==> src/rtl/mem_port_arbiter_if.sv <==
`default_nettype none
// ------------------------------------------------------------------
// mem_port_arbiter_if : fetch, load/store and memory-port bundle
// Rev 1.0
// ------------------------------------------------------------------
interface mem_port_arbiter_if #(
  parameter int ADDR_W = 32,
  parameter int DATA_W = 32
);
  localparam int BE_W = DATA_W / 8;

  logic              ifReq;
  logic [ADDR_W-1:0] ifAddr;
  logic              ifFlush;
  logic              ifGnt;
  logic              ifRvalid;
  logic [DATA_W-1:0] ifRdata;

  logic              lsReq;
  logic              lsWe;
  logic [ADDR_W-1:0] lsAddr;
  logic [DATA_W-1:0] lsWdata;
  logic [BE_W-1:0]   lsBe;
  logic              lsGnt;
  logic              lsRvalid;
  logic [DATA_W-1:0] lsRdata;

  logic              memReq;
  logic              memWe;
  logic [ADDR_W-1:0] memAddr;
  logic [DATA_W-1:0] memWdata;
  logic [BE_W-1:0]   memBe;
  logic              memReady;
  logic [DATA_W-1:0] memRdata;

  // Arbiter side
  modport slave (
    input  ifReq, ifAddr, ifFlush,
    input  lsReq, lsWe, lsAddr, lsWdata, lsBe,
    input  memReady, memRdata,
    output ifGnt, ifRvalid, ifRdata,
    output lsGnt, lsRvalid, lsRdata,
    output memReq, memWe, memAddr, memWdata, memBe
  );

  // Core pipeline plus memory side
  modport master (
    output ifReq, ifAddr, ifFlush,
    output lsReq, lsWe, lsAddr, lsWdata, lsBe,
    output memReady, memRdata,
    input  ifGnt, ifRvalid, ifRdata,
    input  lsGnt, lsRvalid, lsRdata,
    input  memReq, memWe, memAddr, memWdata, memBe
  );
endinterface
`default_nettype wire

==> src/rtl/mem_port_arbiter.sv <==
`default_nettype none
// ------------------------------------------------------------------
// mem_port_arbiter : shares one memory port between fetch and load/store,
// one outstanding transaction; optional fairness via ARB_FAIRNESS_EN. Rev 1.0
// ------------------------------------------------------------------
module mem_port_arbiter #(
  parameter int ADDR_W        = 32,
  parameter int DATA_W        = 32,
  parameter int MAX_LS_STREAK = 4
) (
  input  logic               clk,
  input  logic               rstN,
  mem_port_arbiter_if.slave  bus
);
  localparam int BE_W = DATA_W / 8;

  typedef enum logic [1:0] {
    IDLE    = 2'd0,
    BUSY_IF = 2'd1,
    BUSY_LS = 2'd2
  } state_t;

  state_t            state;
  state_t            state_next;
  logic              sel_cycle;
  logic              if_elig;
  logic              force_if;
  logic              grant_if;
  logic              grant_ls;
  logic              complete_if;
  logic              complete_ls;
  logic              deliver_if;
  logic              killed;

  logic              mem_req;
  logic              mem_we;
  logic [ADDR_W-1:0] mem_addr;
  logic [DATA_W-1:0] mem_wdata;
  logic [BE_W-1:0]   mem_be;
  logic              if_rvalid;
  logic [DATA_W-1:0] if_rdata;
  logic              ls_rvalid;
  logic [DATA_W-1:0] ls_rdata;

  if (MAX_LS_STREAK < 1 || MAX_LS_STREAK > 15) begin : g_bad_streak
    $error("MAX_LS_STREAK must lie within 1..15");
  end

  assign if_elig     = bus.ifReq && !bus.ifFlush;
  assign complete_if = (state == BUSY_IF) && bus.memReady;
  assign complete_ls = (state == BUSY_LS) && bus.memReady;
  // A flush on the completion cycle kills the response just like an earlier one
  assign deliver_if  = complete_if && !killed && !bus.ifFlush;

`ifdef ARB_FAIRNESS_EN
  localparam logic [3:0] STREAK_MAX = 4'(MAX_LS_STREAK);
  logic [3:0] streak;

  assign force_if = if_elig && (streak == STREAK_MAX);

  always_ff @(posedge clk or negedge rstN) begin
    if (!rstN) begin
      streak <= 4'd0;
    end else if (grant_if) begin
      streak <= 4'd0;
    end else if (grant_ls) begin
      if (!bus.ifReq)
        streak <= 4'd0;
      else if (streak != STREAK_MAX)
        streak <= streak + 4'd1;
    end
  end
`else
  assign force_if = 1'b0;
`endif

  always_ff @(posedge clk or negedge rstN) begin
    if (!rstN)
      state <= IDLE;
    else
      state <= state_next;
  end

  // Selection runs when idle and again on the completion cycle for back-to-back handoff
  always_comb begin
    state_next = state;
    sel_cycle  = 1'b0;
    grant_if   = 1'b0;
    grant_ls   = 1'b0;
    case (state)
      IDLE:             sel_cycle  = 1'b1;
      BUSY_IF, BUSY_LS: sel_cycle  = bus.memReady;
      default:          state_next = IDLE;
    endcase
    if (sel_cycle) begin
      if (bus.lsReq && !force_if) begin
        grant_ls   = 1'b1;
        state_next = BUSY_LS;
      end else if (if_elig) begin
        grant_if   = 1'b1;
        state_next = BUSY_IF;
      end else begin
        state_next = IDLE;
      end
    end
  end

  always_ff @(posedge clk or negedge rstN) begin
    if (!rstN) begin
      killed <= 1'b0;
    end else if (state == BUSY_IF && !bus.memReady) begin
      if (bus.ifFlush)
        killed <= 1'b1;
    end else begin
      killed <= 1'b0;
    end
  end

  always_ff @(posedge clk or negedge rstN) begin
    if (!rstN) begin
      mem_req   <= 1'b0;
      mem_we    <= 1'b0;
      mem_addr  <= '0;
      mem_wdata <= '0;
      mem_be    <= '0;
    end else if (grant_ls) begin
      mem_req   <= 1'b1;
      mem_we    <= bus.lsWe;
      mem_addr  <= bus.lsAddr;
      mem_wdata <= bus.lsWdata;
      mem_be    <= bus.lsBe;
    end else if (grant_if) begin
      mem_req   <= 1'b1;
      mem_we    <= 1'b0;
      mem_addr  <= bus.ifAddr;
      mem_wdata <= '0;
      mem_be    <= '1;
    end else if (complete_if || complete_ls) begin
      mem_req   <= 1'b0;
    end
  end

  always_ff @(posedge clk or negedge rstN) begin
    if (!rstN) begin
      if_rvalid <= 1'b0;
      if_rdata  <= '0;
      ls_rvalid <= 1'b0;
      ls_rdata  <= '0;
    end else begin
      if_rvalid <= deliver_if;
      ls_rvalid <= complete_ls;
      if (deliver_if)
        if_rdata <= bus.memRdata;
      // Stores leave the load-data register untouched
      if (complete_ls && !mem_we)
        ls_rdata <= bus.memRdata;
    end
  end

  assign bus.ifGnt    = grant_if;
  assign bus.lsGnt    = grant_ls;
  assign bus.ifRvalid = if_rvalid;
  assign bus.ifRdata  = if_rdata;
  assign bus.lsRvalid = ls_rvalid;
  assign bus.lsRdata  = ls_rdata;
  assign bus.memReq   = mem_req;
  assign bus.memWe    = mem_we;
  assign bus.memAddr  = mem_addr;
  assign bus.memWdata = mem_wdata;
  assign bus.memBe    = mem_be;

endmodule
`default_nettype wire
==> src/flat_wrapper.sv <==
// flat-port wrapper written by rule: the top's interface ports become plain ports
module mem_port_arbiter_flat 
#(
  parameter int ADDR_W        = 32,
  parameter int DATA_W        = 32,
  parameter int MAX_LS_STREAK = 4
)
  (clk, rstN, bus_ifReq, bus_ifAddr, bus_ifFlush, bus_lsReq, bus_lsWe, bus_lsAddr, bus_lsWdata, bus_lsBe, bus_memReady, bus_memRdata, bus_ifGnt, bus_ifRvalid, bus_ifRdata, bus_lsGnt, bus_lsRvalid, bus_lsRdata, bus_memReq, bus_memWe, bus_memAddr, bus_memWdata, bus_memBe);
  mem_port_arbiter_if #(.ADDR_W(ADDR_W), .DATA_W(DATA_W)) bus_i ();
  input  logic clk;
  input  logic rstN;
  input wire logic [$bits(bus_i.ifReq)-1:0] bus_ifReq;
  input wire logic [$bits(bus_i.ifAddr)-1:0] bus_ifAddr;
  input wire logic [$bits(bus_i.ifFlush)-1:0] bus_ifFlush;
  input wire logic [$bits(bus_i.lsReq)-1:0] bus_lsReq;
  input wire logic [$bits(bus_i.lsWe)-1:0] bus_lsWe;
  input wire logic [$bits(bus_i.lsAddr)-1:0] bus_lsAddr;
  input wire logic [$bits(bus_i.lsWdata)-1:0] bus_lsWdata;
  input wire logic [$bits(bus_i.lsBe)-1:0] bus_lsBe;
  input wire logic [$bits(bus_i.memReady)-1:0] bus_memReady;
  input wire logic [$bits(bus_i.memRdata)-1:0] bus_memRdata;
  output wire logic [$bits(bus_i.ifGnt)-1:0] bus_ifGnt;
  output wire logic [$bits(bus_i.ifRvalid)-1:0] bus_ifRvalid;
  output wire logic [$bits(bus_i.ifRdata)-1:0] bus_ifRdata;
  output wire logic [$bits(bus_i.lsGnt)-1:0] bus_lsGnt;
  output wire logic [$bits(bus_i.lsRvalid)-1:0] bus_lsRvalid;
  output wire logic [$bits(bus_i.lsRdata)-1:0] bus_lsRdata;
  output wire logic [$bits(bus_i.memReq)-1:0] bus_memReq;
  output wire logic [$bits(bus_i.memWe)-1:0] bus_memWe;
  output wire logic [$bits(bus_i.memAddr)-1:0] bus_memAddr;
  output wire logic [$bits(bus_i.memWdata)-1:0] bus_memWdata;
  output wire logic [$bits(bus_i.memBe)-1:0] bus_memBe;
  assign bus_i.ifReq = bus_ifReq;
  assign bus_i.ifAddr = bus_ifAddr;
  assign bus_i.ifFlush = bus_ifFlush;
  assign bus_i.lsReq = bus_lsReq;
  assign bus_i.lsWe = bus_lsWe;
  assign bus_i.lsAddr = bus_lsAddr;
  assign bus_i.lsWdata = bus_lsWdata;
  assign bus_i.lsBe = bus_lsBe;
  assign bus_i.memReady = bus_memReady;
  assign bus_i.memRdata = bus_memRdata;
  assign bus_ifGnt = bus_i.ifGnt;
  assign bus_ifRvalid = bus_i.ifRvalid;
  assign bus_ifRdata = bus_i.ifRdata;
  assign bus_lsGnt = bus_i.lsGnt;
  assign bus_lsRvalid = bus_i.lsRvalid;
  assign bus_lsRdata = bus_i.lsRdata;
  assign bus_memReq = bus_i.memReq;
  assign bus_memWe = bus_i.memWe;
  assign bus_memAddr = bus_i.memAddr;
  assign bus_memWdata = bus_i.memWdata;
  assign bus_memBe = bus_i.memBe;
  mem_port_arbiter #(.ADDR_W(ADDR_W), .DATA_W(DATA_W), .MAX_LS_STREAK(MAX_LS_STREAK)) u_core (.clk(clk), .rstN(rstN), .bus(bus_i));
endmodule
==> config.mk <==
export PLATFORM = ihp-sg13g2
export DESIGN_NAME = mem_port_arbiter_flat
export DESIGN_NICKNAME = d
export VERILOG_FILES = /design/src/rtl/mem_port_arbiter_if.sv /design/src/rtl/mem_port_arbiter.sv /design/src/flat_wrapper.sv
export SDC_FILE = /design/constraint.sdc
export NUM_CORES = 1
export LEC_CHECK = 0
export BUFFER_PORTS_ARGS = -buffer_cell sg13g2_buf_4
export CORE_MARGIN = 17
export CORE_UTILIZATION = 32
export DETAILED_ROUTE_END_ITERATION = 16
export HOLD_SLACK_MARGIN = 0.12
export PLACE_DENSITY = 0.58
export SLEW_MARGIN = 20
export SYNTH_ARGS = -nofsm -noshare
export SYNTH_HDL_FRONTEND = slang
export SYNTH_SLANG_ARGS = --single-unit
export TNS_END_PERCENT = 100
==> constraint.sdc <==
create_clock -name clk -period 1.2 [get_ports clk]
set_input_delay 0 -clock clk [delete_from_list [all_inputs] [get_ports clk]]
set_output_delay 0 -clock clk [all_outputs]
set_load 0.02 [all_outputs]
==> results of run 1 <==
-- per-stage QoR --
step / setup TNS, ns / hold slack, ns
after CTS: -0.003242 / 0.1273
after floorplan: 0 / 0.09701
after global placement: 0 / 0.1825
after detailed placement: -0.02657 / 0.1878
after global routing: -0.001263 / 0.1419
final: 0 / 0.1501
-- power groups by stage --
| stage | sequential (uW) | clock, uW | combinational [uW] |
|---|---|---|---|
| floorplan | 8760 | 0 | 952 |
| global placement | 8260 | 0 | 3520 |
| detailed placement | 8270 | 0 | 3550 |
| CTS | 8240 | 5710 | 3890 |
| global route | 8320 | 5940 | 4100 |
| finish | 8220 | 5630 | 3880 |
-- registers in the layout, indices dropped and copies added, names as in the netlist --
name / flops
u_core.bus.memReq: 1
u_core.bus.memWe: 1
u_core.state: 2
u_core.bus.lsRdata: 32
u_core.bus.ifRdata: 32
u_core.bus.memWdata: 32
u_core.bus.ifRvalid: 1
u_core.bus.lsRvalid: 1
u_core.killed: 1
u_core.bus.memAddr: 32
u_core.bus.memBe: 4
-- cell families after synthesis --
group,Yosys count,synth area share
flip-flops,139,0.6419
XOR/XNOR,1,0.001368
multiplexers,128,0.2189
AO/OA/AOI/OAI,43,0.04873
AND/OR/NAND/NOR,54,0.04601
buffers and inverters,35,0.04310
-- worst max-delay path by stage --
stage / from / to / cells after the start
after global routing: u_core.state[0]$_DFFE_PN0P_ / u_core.bus.memAddr[22]$_DFFE_PN0P_ / 7
after global placement: u_core.state[0]$_DFFE_PN0P_ / u_core.bus.memWdata[29]$_DFFE_PN0P_ / 7
after detailed placement: u_core.state[0]$_DFFE_PN0P_ / u_core.bus.memWdata[26]$_DFFE_PN0P_ / 7
final: u_core.state[0]$_DFFE_PN0P_ / u_core.bus.memAddr[17]$_DFFE_PN0P_ / 7
after floorplan: u_core.state[0]$_DFFE_PN0P_ / u_core.bus.memAddr[0]$_DFFE_PN0P_ / 6
after CTS: u_core.state[1]$_DFFE_PN0P_ / bus_lsGnt / 5
-- critical path, stage by stage (launching register included) --
cell	delay, ns
dfrbpq_2	0.21
nor2b_2	0.14
nor2_1	0.06
o21ai_1	0.14
buf_8	0.12
buf_2	0.11
buf_8	0.10
mux2_1	0.15
-- Yosys cell counts, drive strengths merged --
cell,instances
nor2b,5
buf,25
xnor2,1
a21o,33
nand3b,1
mux2,128
nor2,6
nand2b,3
a21oi,1
nand2,3
and2,34
a22oi,4
nand3,1
dfrbpq,139
o21ai,5
inv,10
or2,1
-- cell usage in the layout (no fill, tap or decap), types with 2 or more instances in the layout --
cell type	n
buf_4	282
dlygate4sd3_1	139
a22oi_1	4
nor2_1	6
dfrbpq_1	137
buf_2	14
nand2b_1	3
o21ai_1	5
and2_1	34
inv_1	21
nor2b_2	3
a21o_1	33
nand2_1	3
mux2_1	128
buf_16	16
buf_1	36
buf_8	45
nor2b_1	2
dfrbpq_2	2
-- timing repair --
action,in CTS,in global routing
setup buffers,1,5
hold buffers,139,0
gates resized for setup,5,9
pin swaps,1,2
setup endpoints to repair,7,67
hold endpoints to repair,175,0
-- final cells by class --
type | count | area (um^2) | area share
timing repair buffer | 483 | 7034 | 0.3740
clock inverter | 11 | 59.88 | 0.003183
inverter | 10 | 54.43 | 0.002894
sequential | 139 | 6813 | 0.3622
clock buffer | 49 | 1504 | 0.07997
multi-input combinational | 226 | 3342 | 0.1777
-- metal layers --
metal	vias to the layer above	share of wire	global-route usage
Metal3	41	0.43	0.1235
Metal2	2229	0.56	0.2037
Metal1	2526	-	-
Metal5	-	0	0
Metal4	0	0.0072	0.0003743
==> summary.txt, run 1 <==
Logic synthesis
  – Synthesized area: 10610 um^2
  – Post-Syn Area per Cell: 26.52 um^2
  – YS warnings: 1
  – Synth cell types: 21
  – Synthesized net count: 539
  – Sequential-to-total area share from yosys stat: 0.6419
  – Synth Register Bits: 139
  – Synth top area cells: dfrbpq_1 64%, mux2_1 22%, a21o_1 4.0%
  – Synth Instances: 400
  – Yosys top cell by area: dfrbpq_1
  – Share of the synthesized area in the top cell type: 0.6419

Global route
  – Largest net degree at the start of global routing: 17
  – Gr usage total: 0.07961
  – Gr ovfl total: 0
  – Vias in the first global route: 5482
  – First-pass GRT wire length: 42400 um
  – Initial antenna violation count: 0

Timing
  – Max-fanout violation count: 1
  – Final period util: 0.9506
  – Slew headroom: 0.9094
  – Fmax: 876.6 MHz
  – Clock skew: 0.005186 ns
  – Max Slew Vio Count: 0
  – Final setup viols: 0
  – Slew @ Worst Pin: 0.2271 ns
  – Final worst slack: 0.05924 ns
  – Final hold violations: 0
  – Tmin final: 1.141 ns

Route
  – Wirelength per Cell: 30.56 um
  – Metal3 wire length: 12140 um
  – Drt via density: 5.224
  – First-pass detailed-route iteration total: 4
  – Remaining DRCs: 0
  – Via count: 4796
  – Routed Metal2 length: 15720 um
  – DR iter-0 viols: 129
  – ANT nets after route: 0
  – Final wirelength: 28060 um
  – Metal4 WL post-DR: 203 um

Final layout
  – P&R area growth vs syn: 77.29%
  – Fillers: 1562
  – Fraction of final layout cells sized beyond drive strength 1: 0.3943
  – Util after Layout: 0.5835
  – Diode count: 0
  – Final Non-Filler Cells: 918
  – Design area: 18810 um^2
  – Fin nets: 1048

Worst setup path
  – Kind of critical path: register to register
  – FF-to-FF End: u_core.bus.memAddr[17]$_DFFE_PN0P_
  – Crit end category: register
  – Critical Path AT: 1.39 ns
  – Worst reg2reg path startpoint: u_core.state[0]$_DFFE_PN0P_
  – Type of origin of the critical path: register
  – R2r worst-path depth: 7
  – Setup slack, reg-to-reg: 0.06 ns
  – Worst-path maximum fanout: 8
  – Critical Path RT: 1.45 ns

Clocking
  – Clock Root Buffer: buf_8
  – CTS tree: done
  – CTS max path bufs: 3
  – H-tree levels: 5
  – CTS Buf Count: 49
  – Clock-pin slew on the worst setup and hold paths: 0.02 ns
  – Clock tree sinks: 139
  – Worst-skew pair later-pin latency: 0.37 ns

Place
  – Port bufs: 276
  – HPWL Detailed: 21640 um
  – Placed insts: 713
  – Place WS: -0.01335 ns
  – Placed Area: 14870 um^2
  – GPL Wtd Cong: 0.5816

Floorplanning
  – Boundary Pins: 277
  – Core area: 32230 um^2
  – Die X: 216.1 um
  – Tapcells: 0
  – Starting density of the core: 0.3291
  – Row count: 47
  – Die area: 46690 um^2
  – Die Y-Extent: 216.1 um

Power and ir drop
  – PD cells: 942.4 nW/um^2
  – Clock group share of total power: 0.317
  – NetSw: 3670 uW
  – Power, Total: 17720 uW
  – Sw Ratio: 0.2070
  – Flop pwr share: 0.464
  – Int Power: 14050 uW
  – Peak VDD IR: 9110 uV
  – Leak pwr: 1.065 uW
  – Combinational power share: 0.219

Min path
  – Hold Crit Class: input port to register
  – Hold worst-path end: u_core.bus.memReq$_DFFE_PN0P_
  – Hold Crit Depth: 6
  – Hold Startpoint: bus_lsReq

Flow run
  – Total of max-cap violations: 0

Outcome
  – Failing checks: max-fanout violations
  – Status: complete, but fails checks
(Power assumes the default switching activity.)
==> run 2, diff against run 1 <==
--- a/config.mk
+++ b/config.mk
@@ -5,6 +5,7 @@
 export SDC_FILE = /design/constraint.sdc
 export NUM_CORES = 1
 export LEC_CHECK = 0
+export ABC_AREA = 1
 export BUFFER_PORTS_ARGS = -buffer_cell sg13g2_buf_4
 export CORE_MARGIN = 17
 export CORE_UTILIZATION = 32
==> summary.txt, run 2 <==
Clocking
  – Clock tree sinks: 139 (unchanged)
  – Worst-skew pair later-pin latency: 0.37 ns (about the same)
  – Clock Root Buffer: buf_8
  – CTS tree: done
  – CTS max path bufs: 3 (unchanged)
  – CTS Buf Count: 49 (unchanged)
  – Clock-pin slew on the worst setup and hold paths: 0.02 ns (about the same)
  – H-tree levels: 5 (unchanged)

Floorplanning
  – Core area: 33620 um^2 (+4.3%)
  – Tapcells: 0 (unchanged)
  – Row count: 48 (+2.1%)
  – Boundary Pins: 277 (unchanged)
  – Starting density of the core: 0.3278 (-0.001338)
  – Die X: 219.6 um (+1.6%)
  – Die area: 48210 um^2 (+3.3%)
  – Die Y-Extent: 219.6 um (+1.6%)

Logic synthesis
  – Synth Register Bits: 139 (unchanged)
  – Synth Instances: 671 (+68%)
  – Yosys top cell by area: dfrbpq_1
  – Synth top area cells: dfrbpq_1 62%, nand2_1 8.8%, nand3_1 5.6%
  – YS warnings: 1 (unchanged)
  – Synth cell types: 18 (-14%)
  – Post-synth top cells: 139 x dfrbpq_1, 133 x nand2_1, 111 x inv_1, 68 x nand3_1, 67 x o21ai_1
  – Most common cell in the synthesized netlist: dfrbpq_1
  – Share of the synthesized area in the top cell type: 0.6180 (-0.02389)
  – Synthesized net count: 810 (+50%)
  – Synthesized area: 11020 um^2 (+3.9%)
  – Post-Syn Area per Cell: 16.42 um^2 (-38%)
  – Sequential-to-total area share from yosys stat: 0.6180 (-0.02389)
  – Primary FF master, synth: dfrbpq_1

Final layout
  – Fraction of final layout cells sized beyond drive strength 1: 0.3481 (-0.04619)
  – Diode count: 0 (unchanged)
  – Commonest cells after routing, fill and taps aside: 286 x buf_4, 138 x dlygate4sd3_1, 137 x dfrbpq_1, 120 x inv_1, 104 x nand2_1
  – P&R area growth vs syn: 81.24%
  – Fin nets: 1345 (+28%)
  – Fillers: 1668 (+6.8%)
  – Commonest non-fill, non-tap cell in the layout: buf_4

Worst setup path
  – Crit end category: primary output
  – Critical Path RT: 1.20 ns (-0.25 ns)
  – R2r worst-path depth: 11 (+4)
  – Type of origin of the critical path: register
  – Worst-path maximum fanout: 4 (-4)
  – Kind of critical path: register to primary output
  – Critical Path AT: 1.13 ns (-0.26 ns)
  – CP max-delay cell: dfrbpq_2
  – Worst path max stage delay: 0.19 ns (-0.02 ns)
  – Crit-path cells: inv_2, nand3_1, nand3_1, buf_2, buf_2, nand2_2, inv_2, buf_8

Outcome
  – Failing checks: max-fanout violations
  – Status: complete, but fails checks

Timing
  – RSZ-0062 raised after global routing: true
  – Min Hold Slack: 0.1860 ns (+0.03588 ns)
  – Final hold violations: 0 (unchanged)
  – Clock skew: 0.005727 ns (+0.0005412 ns)
  – Final worst slack: 0.06654 ns (+0.007304 ns)
  – Slew headroom: 0.8965 (-0.01295)
  – Slew @ Worst Pin: 0.2596 ns (+0.03247 ns)
  – Final setup viols: 0 (unchanged)
  – Max-fanout violation count: 1 (unchanged)
  – Final period util: 0.9446 (-0.006087)
  – Fmax: 882.3 MHz (+0.64%)
  – Max Slew Vio Count: 0 (unchanged)
  – Tmin final: 1.133 ns (-0.007304 ns)

Route
  – Remaining DRCs: 0 (unchanged)
  – Routed Metal2 length: 16380 um (+4.2%)
  – First-pass detailed-route iteration total: 4 (unchanged)
  – Via count: 6166 (+29%)
  – Drt via density: 5.075 (-2.9%)
  – Metal3 wire length: 15300 um (+26%)
  – Metal4 WL post-DR: 341 um (+68%)
  – ANT nets after route: 0 (unchanged)
  – DR iter-0 viols: 261 (+100%)
  – Final wirelength: 32020 um (+14%)
  – Wirelength per Cell: 26.35 um (-14%)

Power and ir drop
  – Leak pwr: 1.084 uW (+1.8%)
  – PD cells: 1094 nW/um^2 (+16%)
  – Peak VDD IR: 17980 uV (+97%)

Global route
  – Metal2 Usage GRT: 0.2067 (+0.002965)
  – Top Usage Layer GRT: Metal2
  – Largest net degree at the start of global routing: 17 (unchanged)
  – Metal4 Track Usage GR: 0.0006362 (+0.0002619)
  – Vias in the first global route: 6817 (+24%)
  – Gr ovfl total: 0 (unchanged)
  – Initial antenna violation count: 0 (unchanged)
  – Gr usage total: 0.08896 (+0.009353)
  – Metal3 Track Usage GR: 0.1536 (+0.03017)
  – First-pass GRT wire length: 48730 um (+15%)

Min path
  – Hold Crit Depth: 4 (-2)
  – Hold Crit Class: input port to register

Place
  – HPWL Detailed: 23170 um (+7.1%)
  – Port bufs: 276 (unchanged)
  – GPL Wtd Cong: 0.5833 (+0.29%)
  – Place WS: 0.04352 ns (+0.05687 ns)

Flow run
  – Total of max-cap violations: 0 (unchanged)
-- run 2: changes by cell type in the layout (fill, tap and decap cells not counted), moves of 11 or more --
cell | previous run | this run
nand2_2 | 0 | 30
mux2_1 | 128 | 0
nor2_1 | 6 | 35
o21ai_1 | 5 | 67
a21o_1 | 33 | 0
nand2_1 | 3 | 104
buf_2 | 14 | 25
nand2b_1 | 3 | 34
buf_1 | 36 | 51
nand3_1 | 1 | 68
inv_1 | 21 | 120
and2_1 | 34 | 0
a21oi_1 | 1 | 32
-- run 2: worst max-delay path: cells and delay by family, from the launching register on --
family | cells | cell delay (ns)
buf+inv | 5 | 0.34
simple gates | 3 | 0.25
flops | 1 | 0.19
-- run 2: repair_timing --
| item | CTS | global route |
|---|---|---|
| hold buffers | 138 | 0 |
| pin swaps | 2 | 4 |
| gates cloned | 0 | 0 |
| hold endpoints to repair | 170 | 0 |
| resized for setup | 10 | 61 |
| setup buffers | 6 | 8 |
| setup endpoints to repair | 1 | 105 |
-- run 2: final timing paths --
path                       slack, ns                                 from                                  end
setup / recovery                0.07          u_core.state[1]$_DFFE_PN0P_                            bus_ifGnt
hold / removal                  0.19                      bus_lsWdata[11]  u_core.bus.memWdata[11]$_DFFE_PN0P_
setup reg to reg                0.07          u_core.state[0]$_DFFE_PN0P_   u_core.bus.memAddr[15]$_DFFE_PN0P_
hold reg to reg                 0.29  u_core.bus.memWdata[29]$_DFFE_PN0P_  u_core.bus.memWdata[29]$_DFFE_PN0P_
max in group asynchronous       0.48                                 rstN   u_core.bus.memAddr[29]$_DFFE_PN0P_
min in group asynchronous       0.38                                 rstN    u_core.bus.lsRdata[7]$_DFFE_PN0P_
-- run 2: area by class of cell --
type,count,area (um^2),area share
timing repair buffer,524,7699,0.3855
clock buffer,49,1504,0.07532
multi-input combinational,379,3262,0.1634
inverter,113,633.2,0.03171
sequential,139,6813,0.3411
clock inverter,11,59.88,0.002998
-- run 2: cells by family (layout without fill, tap and decap cells) --
group / after synthesis / in the layout / synth area share
buffers and inverters: 153 / 697 / 0.09633
DFF: 139 / 139 / 0.6180
and+or+nand+nor: 275 / 275 / 0.1989
AOI/OAI and AO/OA: 104 / 104 / 0.08677
-- run 2: per-layer routing --
layer,part of all wire,up-vias
Metal4,0.011,0
Metal2,0.51,2814
Metal5,0,-
Metal3,0.48,68
Metal1,-,3284
-- run 2: where the power goes --
| part | switching [uW] | internal, uW |
|---|---|---|
| Combinational | 3110 | 3410 |
| Sequential | 781 | 8910 |
| Clock | 1670 | 3970 |
| Total | 5560 | 16300 |
-- run 2: stage by stage --
step | utilization | area [um^2] | TNS (ns) | std cells | total power, uW
5_1_grt | 0.5941 | 19970 | -0.3634 | 1215 | 22840
2_1_floorplan | - | 11020 | 0 | 671 | 12010
3_3_place_gp | 0.4647 | 15620 | 0 | 1004 | 15570
4_1_cts | 0.5810 | 19530 | 0 | 1208 | 21660
6_report | 0.5941 | 19970 | 0 | 1215 | 21860
3_5_place_dp | 0.4647 | 15620 | 0 | 1004 | 15600
==> run 3, diff against run 2 <==
--- a/config.mk
+++ b/config.mk
@@ -7,7 +7,7 @@
 export LEC_CHECK = 0
 export ABC_AREA = 1
 export BUFFER_PORTS_ARGS = -buffer_cell sg13g2_buf_4
-export CORE_MARGIN = 17
+export CORE_MARGIN = 24
 export CORE_UTILIZATION = 32
 export DETAILED_ROUTE_END_ITERATION = 16
 export HOLD_SLACK_MARGIN = 0.12
==> summary.txt, run 3 (synthesis results as in run 2) <==
Outcome
  – Status: complete, but fails checks
  – Failing checks: max-fanout violations

Global route
  – Vias in the first global route: 6854 (+0.54%)
  – First-pass GRT wire length: 50950 um (+4.6%)
  – Largest net degree at the start of global routing: 17 (unchanged)
  – Gr usage total: 0.08356 (-0.005402)
  – Initial antenna violation count: 0 (unchanged)
  – Gr ovfl total: 0 (unchanged)

Worst setup path
  – Setup slack, reg-to-reg: 0.009 ns (-0.06 ns)
  – Worst reg2reg path startpoint: u_core.state[1]$_DFFE_PN0P_
  – Kind of critical path: register to register
  – FF-to-FF End: u_core.bus.memWdata[3]$_DFFE_PN0P_
  – Critical Path RT: 1.44 ns (+0.24 ns)
  – Worst-path maximum fanout: 8 (+4)
  – Critical Path AT: 1.43 ns (+0.30 ns)
  – Buffers & Inverters on Critical Path: 4 (-1)
  – Delay-heaviest family, CP: buffers and inverters
  – CP max-delay cell: dfrbpq_1
  – R2r worst-path depth: 9 (-2)
  – Type of origin of the critical path: register
  – Crit-path cells: inv_2, nand3_1, nand3_1, buf_2, o21ai_1, buf_4, buf_16, nand2_1, o21ai_1
  – CP Launch Point: u_core.state[1]$_DFFE_PN0P_
  – Worst path max stage delay: 0.20 ns (about the same)
  – Crit end category: register

Route
  – Uppermost layer routed: Metal4
  – Final wirelength: 34320 um (+7.2%)
  – Metal4 WL post-DR: 615 um (+80%)
  – First-pass detailed-route iteration total: 4 (unchanged)
  – Metal3 wire length: 16690 um (+9.1%)
  – Routed Metal2 length: 17020 um (+3.9%)
  – ANT nets after route: 0 (unchanged)
  – Drt via density: 5.029 (-0.91%)
  – Via count: 6155 (-0.18%)
  – Wirelength per Cell: 28.04 um (+6.4%)
  – Remaining DRCs: 0 (unchanged)
  – DR iter-0 viols: 360 (+38%)

Floorplanning
  – Die X: 233.6 um (+6.4%)
  – Die Y-Extent: 233.6 um (+6.4%)
  – Row count: 48 (unchanged)
  – Core area: 33620 um^2 (unchanged)
  – Die area: 54550 um^2 (+13%)
  – Tapcells: 0 (unchanged)
  – Starting density of the core: 0.3278 (unchanged)
  – Boundary Pins: 277 (unchanged)

Timing
  – Max-fanout violation count: 1 (unchanged)
  – Final hold violations: 0 (unchanged)
  – Post-Route Setup TNS: 0 ns (unchanged)
  – RSZ-0062 raised after global routing: true
  – Max Slew Vio Count: 0 (unchanged)
  – Fmax: 839.6 MHz (-4.8%)
  – Clock skew: 0.002985 ns (-0.002743 ns)
  – Final period util: 0.9925 (+0.04795)
  – Tmin final: 1.191 ns (+0.05754 ns)
  – Final setup viols: 0 (unchanged)
  – Slew headroom: 0.9039 (+0.007429)
  – Slew @ Worst Pin: 0.2410 ns (-0.01863 ns)

Flow run
  – Total of max-cap violations: 0 (unchanged)

Clocking
  – CTS max path bufs: 3 (unchanged)
  – Clock Root Buffer: buf_8
  – Worst-skew pair later-pin latency: 0.36 ns (about the same)
  – Clock tree sinks: 139 (unchanged)
  – CTS Buf Count: 49 (unchanged)
  – H-tree levels: 5 (unchanged)
  – CTS tree: done
  – Clock-pin slew on the worst setup and hold paths: 0.03 ns (about the same)

Power and ir drop
  – Peak VDD IR: 53700 uV (+200%)
  – Power, Total: 21830 uW (-0.13%)
  – PD cells: 1099 nW/um^2 (+0.45%)
  – Leak pwr: 1.090 uW (+0.47%)

Final layout
  – P&R area growth vs syn: 80.19%
  – Final Non-Filler Cells: 1224 (+0.74%)
  – Design area: 19860 um^2 (-0.58%)
  – Fraction of final layout cells sized beyond drive strength 1: 0.3309 (-0.01727)
  – Commonest non-fill, non-tap cell in the layout: buf_4
  – Diode count: 0 (unchanged)
  – Fin nets: 1354 (+0.67%)
  – Commonest cells after routing, fill and taps aside: 284 x buf_4, 138 x dlygate4sd3_1, 138 x dfrbpq_1, 121 x inv_1, 106 x nand2_1
  – Util after Layout: 0.5906 (-0.003454)

Place
  – Port bufs: 276 (unchanged)
  – Placed Area: 15460 um^2 (-1.0%)
  – Placed insts: 1005 (+0.10%)
  – GPL Wtd Cong: 0.5878 (+0.77%)
  – HPWL Detailed: 25190 um (+8.7%)

Min path
  – Hold Crit Class: input port to register
  – Hold Crit Depth: 4 (unchanged)
  – Hold worst-path end: u_core.bus.memWdata[23]$_DFFE_PN0P_
  – Hold Startpoint: bus_lsWdata[23]
## run 3: routing by layer
metal,global-route usage,up-vias
Metal1,-,3306
Metal2,0.1913,2767
Metal5,0,-
Metal4,0.0001597,0
Metal3,0.1469,82
## run 3: worst min-delay path: cells and delay by family
family	cells	cell delay, ns
buffers and inverters	3	0.47
AO/OA/AOI/OAI	1	0.05
## run 3: metrics by stage
| stage | hold WS, ns | setup WS [ns] |
|---|---|---|
| 2_1_floorplan | 0.09701 | 0.2527 |
| 3_3_place_gp | 0.1753 | 0.05695 |
| 3_5_place_dp | 0.1751 | -0.01673 |
| 4_1_cts | 0.1619 | 0.003971 |
| 5_1_grt | 0.1733 | -0.06592 |
| 6_report | 0.1914 | 0.008999 |
## run 3: worst max-delay path by stage
stage / to / cells after the start
detailed placement: u_core.bus.memWdata[6]$_DFFE_PN0P_ / 8
CTS: u_core.bus.memAddr[23]$_DFFE_PN0P_ / 9
floorplan: u_core.bus.memWdata[10]$_DFFE_PN0P_ / 8
finish: u_core.bus.memWdata[3]$_DFFE_PN0P_ / 9
global route: u_core.bus.memWdata[28]$_DFFE_PN0P_ / 9
global placement: u_core.bus.memWdata[7]$_DFFE_PN0P_ / 8
## run 3: cell type report
class / count / area (um^2)
sequential: 139 / 6811
clock inverter: 11 / 59.88
clock buffer: 49 / 1504
inverter: 113 / 647.7
timing repair buffer: 533 / 7586
fill: 1669 / 13760
multi-input combinational: 379 / 3246
## run 3: power breakdown
part           switching [uW]  internal [uW]
logic                    3190           3310
registers                 769           8910
clock network            1670           3970
## run 3: timing repair
item | 4_1_cts | 5_1_grt
endpoints found under the hold margin | 171 | 0
endpoints found under the setup margin | 10 | 85
hold buffers | 138 | 0
gates resized for setup | 6 | 63
setup buffers | 5 | 18
pin swaps | 3 | 4
